File: src/rtl/adder_pkg.sv
// Shared types and elaboration helpers for the chunked sequential adder.
package adder_pkg;

   typedef enum logic {
      IDLE = 1'b0,
      RUN  = 1'b1
   } state_e;

   // Number of CHUNK-bit slices in a WIDTH-bit operand.
   function automatic int unsigned nch(input int unsigned width, input int unsigned chunk);
      return (chunk == 0) ? 0 : width / chunk;
   endfunction

   // Index width able to count n values, never narrower than one bit.
   function automatic int unsigned cnt_w(input int unsigned n);
      return (n > 1) ? $clog2(n) : 1;
   endfunction

   // Legal geometry: non-zero chunk that tiles the operand exactly.
   function automatic bit params_ok(input int unsigned width, input int unsigned chunk);
      return (chunk >= 1) && (width >= chunk) && ((width % chunk) == 0);
   endfunction

endpackage

File: src/rtl/adder_chunk.sv
// Combinational CHUNK-bit adder slice with carry in and carry out.
module adder_chunk #(
   parameter int unsigned W = 4
) (
   input  logic [W-1:0] a,
   input  logic [W-1:0] b,
   input  logic         cin,
   output logic [W-1:0] s,
   output logic         cout
);

   // Single ripple of W bits plus the incoming carry.
   assign {cout, s} = (W+1)'(a) + (W+1)'(b) + (W+1)'(cin);

endmodule

File: src/rtl/adder_seq_chunked.sv
// Multi-cycle adder/subtractor: processes CHUNK bits per clock, LSB slice first.
module adder_seq_chunked
   import adder_pkg::*;
#(
   parameter int unsigned WIDTH = 16,
   parameter int unsigned CHUNK = 4
) (
   input  logic             clk,
   input  logic             reset_a,
   input  logic             start,
   input  logic             sub,
   input  logic [WIDTH-1:0] dataa,
   input  logic [WIDTH-1:0] datab,
   output logic             busy,
   output logic             done,
   output logic [WIDTH-1:0] sum,
   output logic             cout,
   output logic             ovf
);

   localparam int unsigned NCH = nch(WIDTH, CHUNK);
   localparam int unsigned CW  = cnt_w(NCH);
   localparam int unsigned IW  = cnt_w(WIDTH);
   localparam logic [CW-1:0] LAST = CW'(NCH - 1);

   // Reject geometries where CHUNK does not tile WIDTH.
   generate
      if (!params_ok(WIDTH, CHUNK)) begin : g_param_check
         $error("adder_seq_chunked: WIDTH must be a non-zero multiple of CHUNK");
      end
   endgenerate

   state_e           state_q, state_d;
   logic [WIDTH-1:0] a_q, a_d;
   logic [WIDTH-1:0] b_q, b_d;
   logic             carry_q, carry_d;
   logic [CW-1:0]    cnt_q, cnt_d;
   logic [WIDTH-1:0] sum_q, sum_d;
   logic             busy_q, busy_d;
   logic             done_q, done_d;
   logic             cout_q, cout_d;
   logic             ovf_q, ovf_d;

   logic [IW-1:0]    base_c;
   logic [CHUNK-1:0] slice_a_c;
   logic [CHUNK-1:0] slice_b_c;
   logic [CHUNK-1:0] slice_s_c;
   logic             slice_co_c;

   // Select the operand slice addressed by the slice counter.
   always_comb begin
      base_c    = IW'(32'(cnt_q) * CHUNK);
      slice_a_c = a_q[base_c +: CHUNK];
      slice_b_c = b_q[base_c +: CHUNK];
   end

   adder_chunk #(
      .W (CHUNK)
   ) u_chunk (
      .a    (slice_a_c),
      .b    (slice_b_c),
      .cin  (carry_q),
      .s    (slice_s_c),
      .cout (slice_co_c)
   );

   // Next-state and datapath updates for the IDLE/RUN sequencer.
   always_comb begin
      state_d = state_q;
      a_d     = a_q;
      b_d     = b_q;
      carry_d = carry_q;
      cnt_d   = cnt_q;
      sum_d   = sum_q;
      busy_d  = busy_q;
      done_d  = 1'b0;
      cout_d  = cout_q;
      ovf_d   = ovf_q;

      case (state_q)
         IDLE: begin
            if (start) begin
               // Subtraction is A + ~B + 1: invert B now, seed the carry with sub.
               a_d     = dataa;
               b_d     = sub ? ~datab : datab;
               carry_d = sub;
               cnt_d   = '0;
               busy_d  = 1'b1;
               state_d = RUN;
            end
         end
         RUN: begin
            sum_d[base_c +: CHUNK] = slice_s_c;
            carry_d                = slice_co_c;
            cnt_d                  = cnt_q + CW'(1);
            if (cnt_q == LAST) begin
               cout_d  = slice_co_c;
               ovf_d   = (a_q[WIDTH-1] == b_q[WIDTH-1]) &&
                         (slice_s_c[CHUNK-1] != a_q[WIDTH-1]);
               done_d  = 1'b1;
               busy_d  = 1'b0;
               cnt_d   = '0;
               state_d = IDLE;
            end
         end
         default: state_d = IDLE;
      endcase
   end

   // State and datapath registers; reset aborts any operation in flight.
   always_ff @(posedge clk or posedge reset_a) begin
      if (reset_a) begin
         state_q <= IDLE;
         a_q     <= '0;
         b_q     <= '0;
         carry_q <= 1'b0;
         cnt_q   <= '0;
         sum_q   <= '0;
         busy_q  <= 1'b0;
         done_q  <= 1'b0;
         cout_q  <= 1'b0;
         ovf_q   <= 1'b0;
      end else begin
         state_q <= state_d;
         a_q     <= a_d;
         b_q     <= b_d;
         carry_q <= carry_d;
         cnt_q   <= cnt_d;
         sum_q   <= sum_d;
         busy_q  <= busy_d;
         done_q  <= done_d;
         cout_q  <= cout_d;
         ovf_q   <= ovf_d;
      end
   end

   assign busy = busy_q;
   assign done = done_q;
   assign sum  = sum_q;
   assign cout = cout_q;
   assign ovf  = ovf_q;

endmodule

File: config.mk
export PLATFORM = ihp-sg13g2
export DESIGN_NAME = adder_seq_chunked
export DESIGN_NICKNAME = d
export VERILOG_FILES = /design/src/rtl/adder_pkg.sv /design/src/rtl/adder_chunk.sv /design/src/rtl/adder_seq_chunked.sv
export SDC_FILE = /design/constraint.sdc
export NUM_CORES = 1
export LEC_CHECK = 0
export ABC_AREA = 0
export BUFFER_PORTS_ARGS = -buffer_cell sg13g2_buf_2
export CORE_ASPECT_RATIO = 0.8
export CORE_MARGIN = 20
export CORE_UTILIZATION = 50
export CTS_CLUSTER_SIZE = 7
export DETAILED_ROUTE_END_ITERATION = 12
export PLACE_DENSITY = 0.78
export SETUP_SLACK_MARGIN = 0.4
export SYNTH_ARGS = -nofsm -noshare
export SYNTH_HDL_FRONTEND = slang
export SYNTH_SLANG_ARGS = --single-unit
File: constraint.sdc
create_clock -name clk -period 1.7 [get_ports clk]
set_clock_uncertainty 0.2 [all_clocks]
set_input_delay 0.255 -clock clk [delete_from_list [all_inputs] [get_ports clk]]
set_output_delay 0.255 -clock clk [all_outputs]
set_load 0.01 [all_outputs]
==> parameters.txt, run 1 <==
Parameter                              Value

Worst setup path
  Kind of start point of the critical path ... flop
  Worst Setup End Kind ... flop
  Critical path peak fanout ... 7
  Largest stage delay on the critical path ... 260 ps
  CP cell instances ... buf_8 -> mux4_1 -> xnor2_1 -> buf_1 -> nor3_1 -> a221oi_1 -> and2_2 -> mux2_1
  Worst Path Required ... 1620 ps
  Arr. time, crit path ... 1550 ps
  Worst-path cell with the longest stage delay ... sg13g2_dfrbpq_2
  Type of the setup path with the least slack ... reg2reg

Clocking
  Clock Path Buffers ... 2
  Clock tree from TritonCTS ... done
  Root Buffer ... sg13g2_buf_4
  TritonCTS buffer count ... 9
  TritonCTS Sinks ... 56
  Insertion delay to the later sink of the worst-skew pair ... ~240 ps
  Clock transition at the register clock pins on the worst setup and hold paths after CTS ... ~50 ps
  Number of H-tree levels ... 3

Finish
  Most common cell after layout, fill and taps aside ... sg13g2_buf_2
  Fin area ... 6147 um2
  Final net count ... 374
  Area growth from synthesis to layout ... 25.90%
  Layout cell share with drive strength beyond 1 ... about 25%
  Number of inserted diodes ... 0
  Commonest non-fill, non-tap cells in the layout ... 60 x sg13g2_buf_2, 54 x sg13g2_dfrbpq_1, 47 x sg13g2_buf_1, 30 x sg13g2_mux2_1

Placed design
  Setup Slack @ Placement ... -25.91 ps
  I/O Buffers ... between 50 and 60
  DP Area ... 5489 um2
  Final GP Congestion ... 0.5085
  DP HPWL ... 6729 um

Synthesis
  Xor and xnor area share after synthesis ... 7.135%
  Count of synthesis-stage warnings from yosys ... 1
  Area share of the leading cell type in the synthesized netlist ... a little under three fifths
  Synthesized flop and latch total ... 56
  Cell type with the largest total area after synthesis ... sg13g2_dfrbpq_1
  Number of nets produced by synthesis ... 252
  Number of cells produced by synthesis ... 216
  Main combinational cell family by area after synthesis ... multiplexers
  Synthesized-area fraction occupied by ao, oa, aoi and oai cells ... 6.168%
  Top post-synthesis cells by area ... sg13g2_dfrbpq_1 56%, sg13g2_mux2_1 11%, sg13g2_xnor2_1 6.8%
  Mux share of post-synthesis cell area ... 18.62%
  Sequential-to-total area share from yosys stat ... 56.19%
  Post-synthesis simple-gate area fraction ... 8.101%
  Netlist area before placement ... 4883 um2
  Number of distinct library cells after synthesis ... 25
  Mapped Avg Cell Area ... 22.60 um2

Timing
  Pins Over Slew Limit ... 0
  Maximum achievable frequency ... ~610 MHz
  Total count of hold-check failures in the final report ... 0
  Final critical-path share of the clock period ... 95.96%
  Slew @ Worst Pin ... 390.2 ps
  Number of max-fanout violations in the final report ... 0
  Time the worst path needs with I/O delays and setup ... 1631 ps
  Unrepaired setup endpoints after global routing ... true
  Tightest slew margin relative to the limit ... a little over four fifths
  Final worst-path setup slack ... 68.64 ps
  Count of endpoints failing setup in the final report ... 0

Global route
  Aggregate global-route resource usage ... 6.254%
  Vias in the first global route ... 2094
  Pin count of the biggest net entering global routing ... 9
  Antenna violations before repair ... 0
  Sum of overflow across all layers after global routing ... 0
  First-pass GRT wire length ... 13240 um

Route
  Wire length per cell after detailed routing ... 25.33 um
  Residual DRC count ... 0
  Count of TritonRoute iterations in the first routing pass ... 4
  Wire length after detailed routing ... slightly below 9000 um
  Post-DRT Antenna Nets ... 0
  Post-detailed-route via-to-cell ratio ... 5.810
  First-iteration detailed-routing DRC count ... 63
  Count of vias placed by the detailed router ... 1993

Hold path
  Classification of the worst-slack hold path ... in2async

Pwr
  Part of the power in registers ... approximately half
  Switching fraction of total power ... about 28%
  Net switching power of the design ... 1.692 mW
  Power per cell area ... 983.8 nW/um2
  Power after layout ... slightly above 6 mW
  Clock network power share ... between 8 and 9%
  Comb pwr share ... 42.6%
  Internal ... 4.355 mW
  Leakage power ... 238.3 nW
  Worst ir drop on vdd ... around 24 mV

Floorplanning
  Rows ... 22
  Number of primary I/O pins ... 56
  Die ar. ... 19320 um2
  Width of the die ... 150.5 um
  Placeable core region ... 9141 um2
  Die Y ... 128.4 um
  TAP cells ... 0
  Effective utilization at floorplan ... a little over half

Run status
  Result of the run ... completed

Flow run
  Max capacitance violation total ... 0
synth_stat cells:
| cell type | count |
|---|---|
| sg13g2_a21o_1 | 3 |
| sg13g2_a21oi_1 | 2 |
| sg13g2_a221oi_1 | 3 |
| sg13g2_a22oi_1 | 1 |
| sg13g2_and2_1 | 2 |
| sg13g2_and2_2 | 1 |
| sg13g2_and3_1 | 1 |
| sg13g2_buf_1 | 8 |
| sg13g2_buf_16 | 2 |
| sg13g2_buf_2 | 1 |
| sg13g2_dfrbpq_1 | 56 |
| sg13g2_inv_1 | 5 |
| sg13g2_mux2_1 | 30 |
| sg13g2_mux2_2 | 3 |
| sg13g2_mux4_1 | 8 |
| sg13g2_nand2_1 | 24 |
| sg13g2_nand2b_1 | 1 |
| sg13g2_nand3_1 | 6 |
| sg13g2_nor2_1 | 7 |
| sg13g2_nor2_2 | 1 |
| sg13g2_nor3_1 | 4 |
| sg13g2_o21ai_1 | 21 |
| sg13g2_or2_1 | 2 |
| sg13g2_xnor2_1 | 23 |
| sg13g2_xor2_1 | 1 |
logic make-up (layout without fill, tap and decap cells):
family / count (synthesis) / in the layout
compound gates: 30 / 30
xor+xnor: 24 / 24
buf+inv: 16 / 143
flops: 56 / 56
mux: 41 / 41
simple gates: 49 / 49
timing repair:
item | in CTS | in global routing
pin swaps | 11 | 8
hold buffers | 4 | 14
endpoints found under the setup margin | 19 | 24
setup buffers | 9 | 8
hold endpoints to repair | 4 | 14
gates resized for setup | 3 | 3
per-layer routing:
metal	global-route usage (%)	wire [um]	vias up
Metal5	0	0	-
Metal4	0	140	0
Metal3	11.24	4206	40
Metal2	14.06	4341	892
Metal1	-	-	1061
path summary, 6_finish.rpt:
kind	startpoint	to	slack (ps)	depth (start not counted)
worst max-delay path	cnt_q[1]	sum[7]	70	8
worst min register to register	b_q[2]	b_q[2]	90	2
worst min-delay path	reset_a	busy	20	2
max in group asynchronous	reset_a	a_q[6]	760	4
worst max register to register	cnt_q[1]	sum[7]	70	8
min in group clk	datab[13]	b_q[13]	20	3
cell type report:
| class | count | area, um2 |
|---|---|---|
| Fill cell | 399 | 2994 |
| Timing Repair Buffer | 122 | 1214 |
| Sequential cell | 56 | 2747 |
| Clock buffer | 16 | 181.4 |
| Inverter | 5 | 29.03 |
| Multi-Input combinational cell | 144 | 1976 |
worst max-delay path, delay by kind of cell, from the launching register on:
kind                   cells  cell delay, ps
buffers and inverters      2             220
AND/OR/NAND/NOR            2             220
flip-flops                 1             260
multiplexers               2             280
XOR/XNOR                   1             170
AO/OA/AOI/OAI              1             160
sequential cells by signal, indices dropped and copies added (netlist names):
register	count
done	1
b_q	16
busy	1
ovf	1
sum	16
state_q	1
cout	1
a_q	16
cnt_q	2
carry_q	1
power by group through the flow:
stage	clock network, mW	registers [mW]	logic (mW)
finish	0.515	2.96	2.57
global route	0.567	3.01	2.80
CTS	0.521	2.97	2.42
detailed placement	0	3.01	2.24
global placement	0	3.01	2.16
floorplan	0	2.93	1.73
stage by stage:
| step | setup TNS, ps | instances | util (%) | hold slack (ps) |
|---|---|---|---|---|
| 6_report | 0 | 343 | 67.25 | 19.81 |
| 5_1_grt | -109.0 | 343 | 67.25 | 0.5955 |
| 4_1_cts | 0 | 321 | 63.91 | 0.1065 |
| 3_5_place_dp | -92.15 | 292 | 60.04 | 79.57 |
| 3_3_place_gp | 0 | 292 | 60.04 | 73.34 |
| 2_1_floorplan | 0 | 216 | - | 61.98 |
Power figures use the tool's default switching activity.
==> run 2, diff against run 1 <==
--- a/config.mk
+++ b/config.mk
@@ -6,13 +6,13 @@
 export NUM_CORES = 1
 export LEC_CHECK = 0
 export ABC_AREA = 0
-export BUFFER_PORTS_ARGS = -buffer_cell sg13g2_buf_2
 export CORE_ASPECT_RATIO = 0.8
 export CORE_MARGIN = 20
-export CORE_UTILIZATION = 50
+export CORE_UTILIZATION = 55
 export CTS_CLUSTER_SIZE = 7
 export DETAILED_ROUTE_END_ITERATION = 12
-export PLACE_DENSITY = 0.78
+export DONT_BUFFER_PORTS = 1
+export PLACE_DENSITY = 0.77
 export SETUP_SLACK_MARGIN = 0.4
 export SYNTH_ARGS = -nofsm -noshare
 export SYNTH_HDL_FRONTEND = slang
==> parameters.txt, run 2 (synthesized netlist as in run 1, its figures left out) <==
Parameter                              Value

Route
  Wire length after detailed routing ... around 9400 um
  Wire length per cell after detailed routing ... around 30 um
  Count of TritonRoute iterations in the first routing pass ... 4
  Post-detailed-route via-to-cell ratio ... 6.254
  Post-DRT Antenna Nets ... 0
  First-iteration detailed-routing DRC count ... 88
  Detailed-routing wirelength on Metal2 ... a little under 5000 um
  Residual DRC count ... 0
  Sum of Metal3 wire segment lengths after detailed routing ... approximately 4000 um
  Count of vias placed by the detailed router ... 1945
  Metal4 layer wire length in the routed design ... 425 um

Clocking
  TritonCTS Sinks ... 56
  Root Buffer ... sg13g2_buf_4
  TritonCTS buffer count ... 9
  Insertion delay to the later sink of the worst-skew pair ... 240 ps
  Clock Path Buffers ... 2
  Number of H-tree levels ... 3
  Clock tree from TritonCTS ... done
  Clock transition at the register clock pins on the worst setup and hold paths after CTS ... 60 ps

Worst setup path
  Type of the setup path with the least slack ... reg2reg
  Worst Setup End Kind ... flop
  Largest stage delay on the critical path ... around 260 ps
  Worst Path Required ... 1610 ps
  Kind of start point of the critical path ... flop
  CP cell instances ... buf_2 -> mux4_1 -> or2_1 -> and3_1 -> a221oi_1 -> buf_1 -> a21o_1 -> nand3_1
  Critical path peak fanout ... 4
  Arr. time, crit path ... 1510 ps
  Worst-path cell with the longest stage delay ... sg13g2_mux4_1

Run status
  Result of the run ... finished with violations
  Violated checks ... negative hold slack

Floorplanning
  Rows ... 21
  Placeable core region ... 8344 um2
  TAP cells ... 0
  Die Y ... 124.3 um
  Width of the die ... 145.3 um
  Die ar. ... 18060 um2
  Number of primary I/O pins ... 56
  Effective utilization at floorplan ... approximately three fifths

Placed design
  Placed instance count ... 234
  I/O Buffers ... 0
  Setup Slack @ Placement ... 7.804 ps
  DP HPWL ... about 6600 um
  Final GP Congestion ... between 0.5 and 0.6

Global route
  Antenna violations before repair ... 0
  Pin count of the biggest net entering global routing ... 18
  Aggregate global-route resource usage ... 7.119%
  Vias in the first global route ... 2023
  Sum of overflow across all layers after global routing ... 0
  First-pass GRT wire length ... roughly 14000 um

Finish
  Non-filler cells, final ... 311
  Final net count ... approximately 340
  Area growth from synthesis to layout ... 23.67%
  Layout cell share with drive strength beyond 1 ... between 10% and 20%
  Most common cell after layout, fill and taps aside ... sg13g2_dfrbpq_1
  Fraction of the core area covered by cells at the end of the flow ... 72.36%
  Commonest non-fill, non-tap cells in the layout ... 54 x sg13g2_dfrbpq_1, 42 x sg13g2_buf_1, 42 x sg13g2_dlygate4sd3_1, 30 x sg13g2_mux2_1, 23 x sg13g2_xnor2_1
  Number of inserted diodes ... 0

Timing
  Total count of hold-check failures in the final report ... 2
  Count of endpoints failing setup in the final report ... 0
  Tightest slew margin relative to the limit ... 86.68%
  Min Hold Slack ... -6.781 ps
  Slew @ Worst Pin ... 333.9 ps
  Sum of negative setup slack ... 0 ps
  Final critical-path share of the clock period ... around 94%
  Time the worst path needs with I/O delays and setup ... 1593 ps
  Final worst-path setup slack ... approximately 110 ps
  Number of max-fanout violations in the final report ... 0
  Unrepaired setup endpoints after global routing ... true
  Pins Over Slew Limit ... 0
  Maximum achievable frequency ... 627.6 MHz

Flow run
  Max capacitance violation total ... 0

Hold path
  Classification of the worst-slack hold path ... in2reg
run 2: through the flow:
| step | hold WS (ps) | cell area (um2) |
|---|---|---|
| after detailed placement | 78.61 | 4971 |
| final | -6.781 | 6038 |
| after global routing | 6.655 | 6038 |
| after CTS | 0.8242 | 5984 |
| after global placement | 78.43 | 4971 |
| after floorplan | 61.98 | 4910 |
run 2: critical path: cells and delay by family (launching register included):
kind / cells / cell delay, ps
simple gates: 3 / 290
compound gates: 2 / 290
mux: 1 / 260
flops: 1 / 220
buf+inv: 2 / 220
run 2: what timing repair did:
item                       CTS  global route
pin swaps                    3            10
resized for setup            4             8
hold endpoints to repair    33             0
hold buffers                43             0
setup buffers               13             5
setup endpoints to repair   34            27
run 2: layer usage:
layer	vias to the layer above	track usage [%]	share of wire, %
Metal1	1000	-	-
Metal2	871	17.87	53
Metal3	72	11.04	43
Metal4	2	0.4849	4.5
Metal5	-	0	0
run 2: worst paths after layout:
kind,start,to,slack (ps),cells after the start
max,cnt_q[0],ovf,110,8
min,sub,b_q[5],-7,2
max reg2reg,cnt_q[0],ovf,110,8
min reg2reg,b_q[3],b_q[3],90,2
max in group asynchronous,reset_a,a_q[2],820,3
min in group asynchronous,reset_a,sum[12],20,1
run 2: cell type report:
cell class	count	area [um2]
multi-input combinational	144	1983
inverter	5	29.03
timing repair buffer	90	1098
clock buffer	16	181.4
sequential	56	2747
fill	338	2306
Power of run 2 is not shown: default switching activity piles up to over one toggle a cycle in this logic, so the estimate is an artifact.
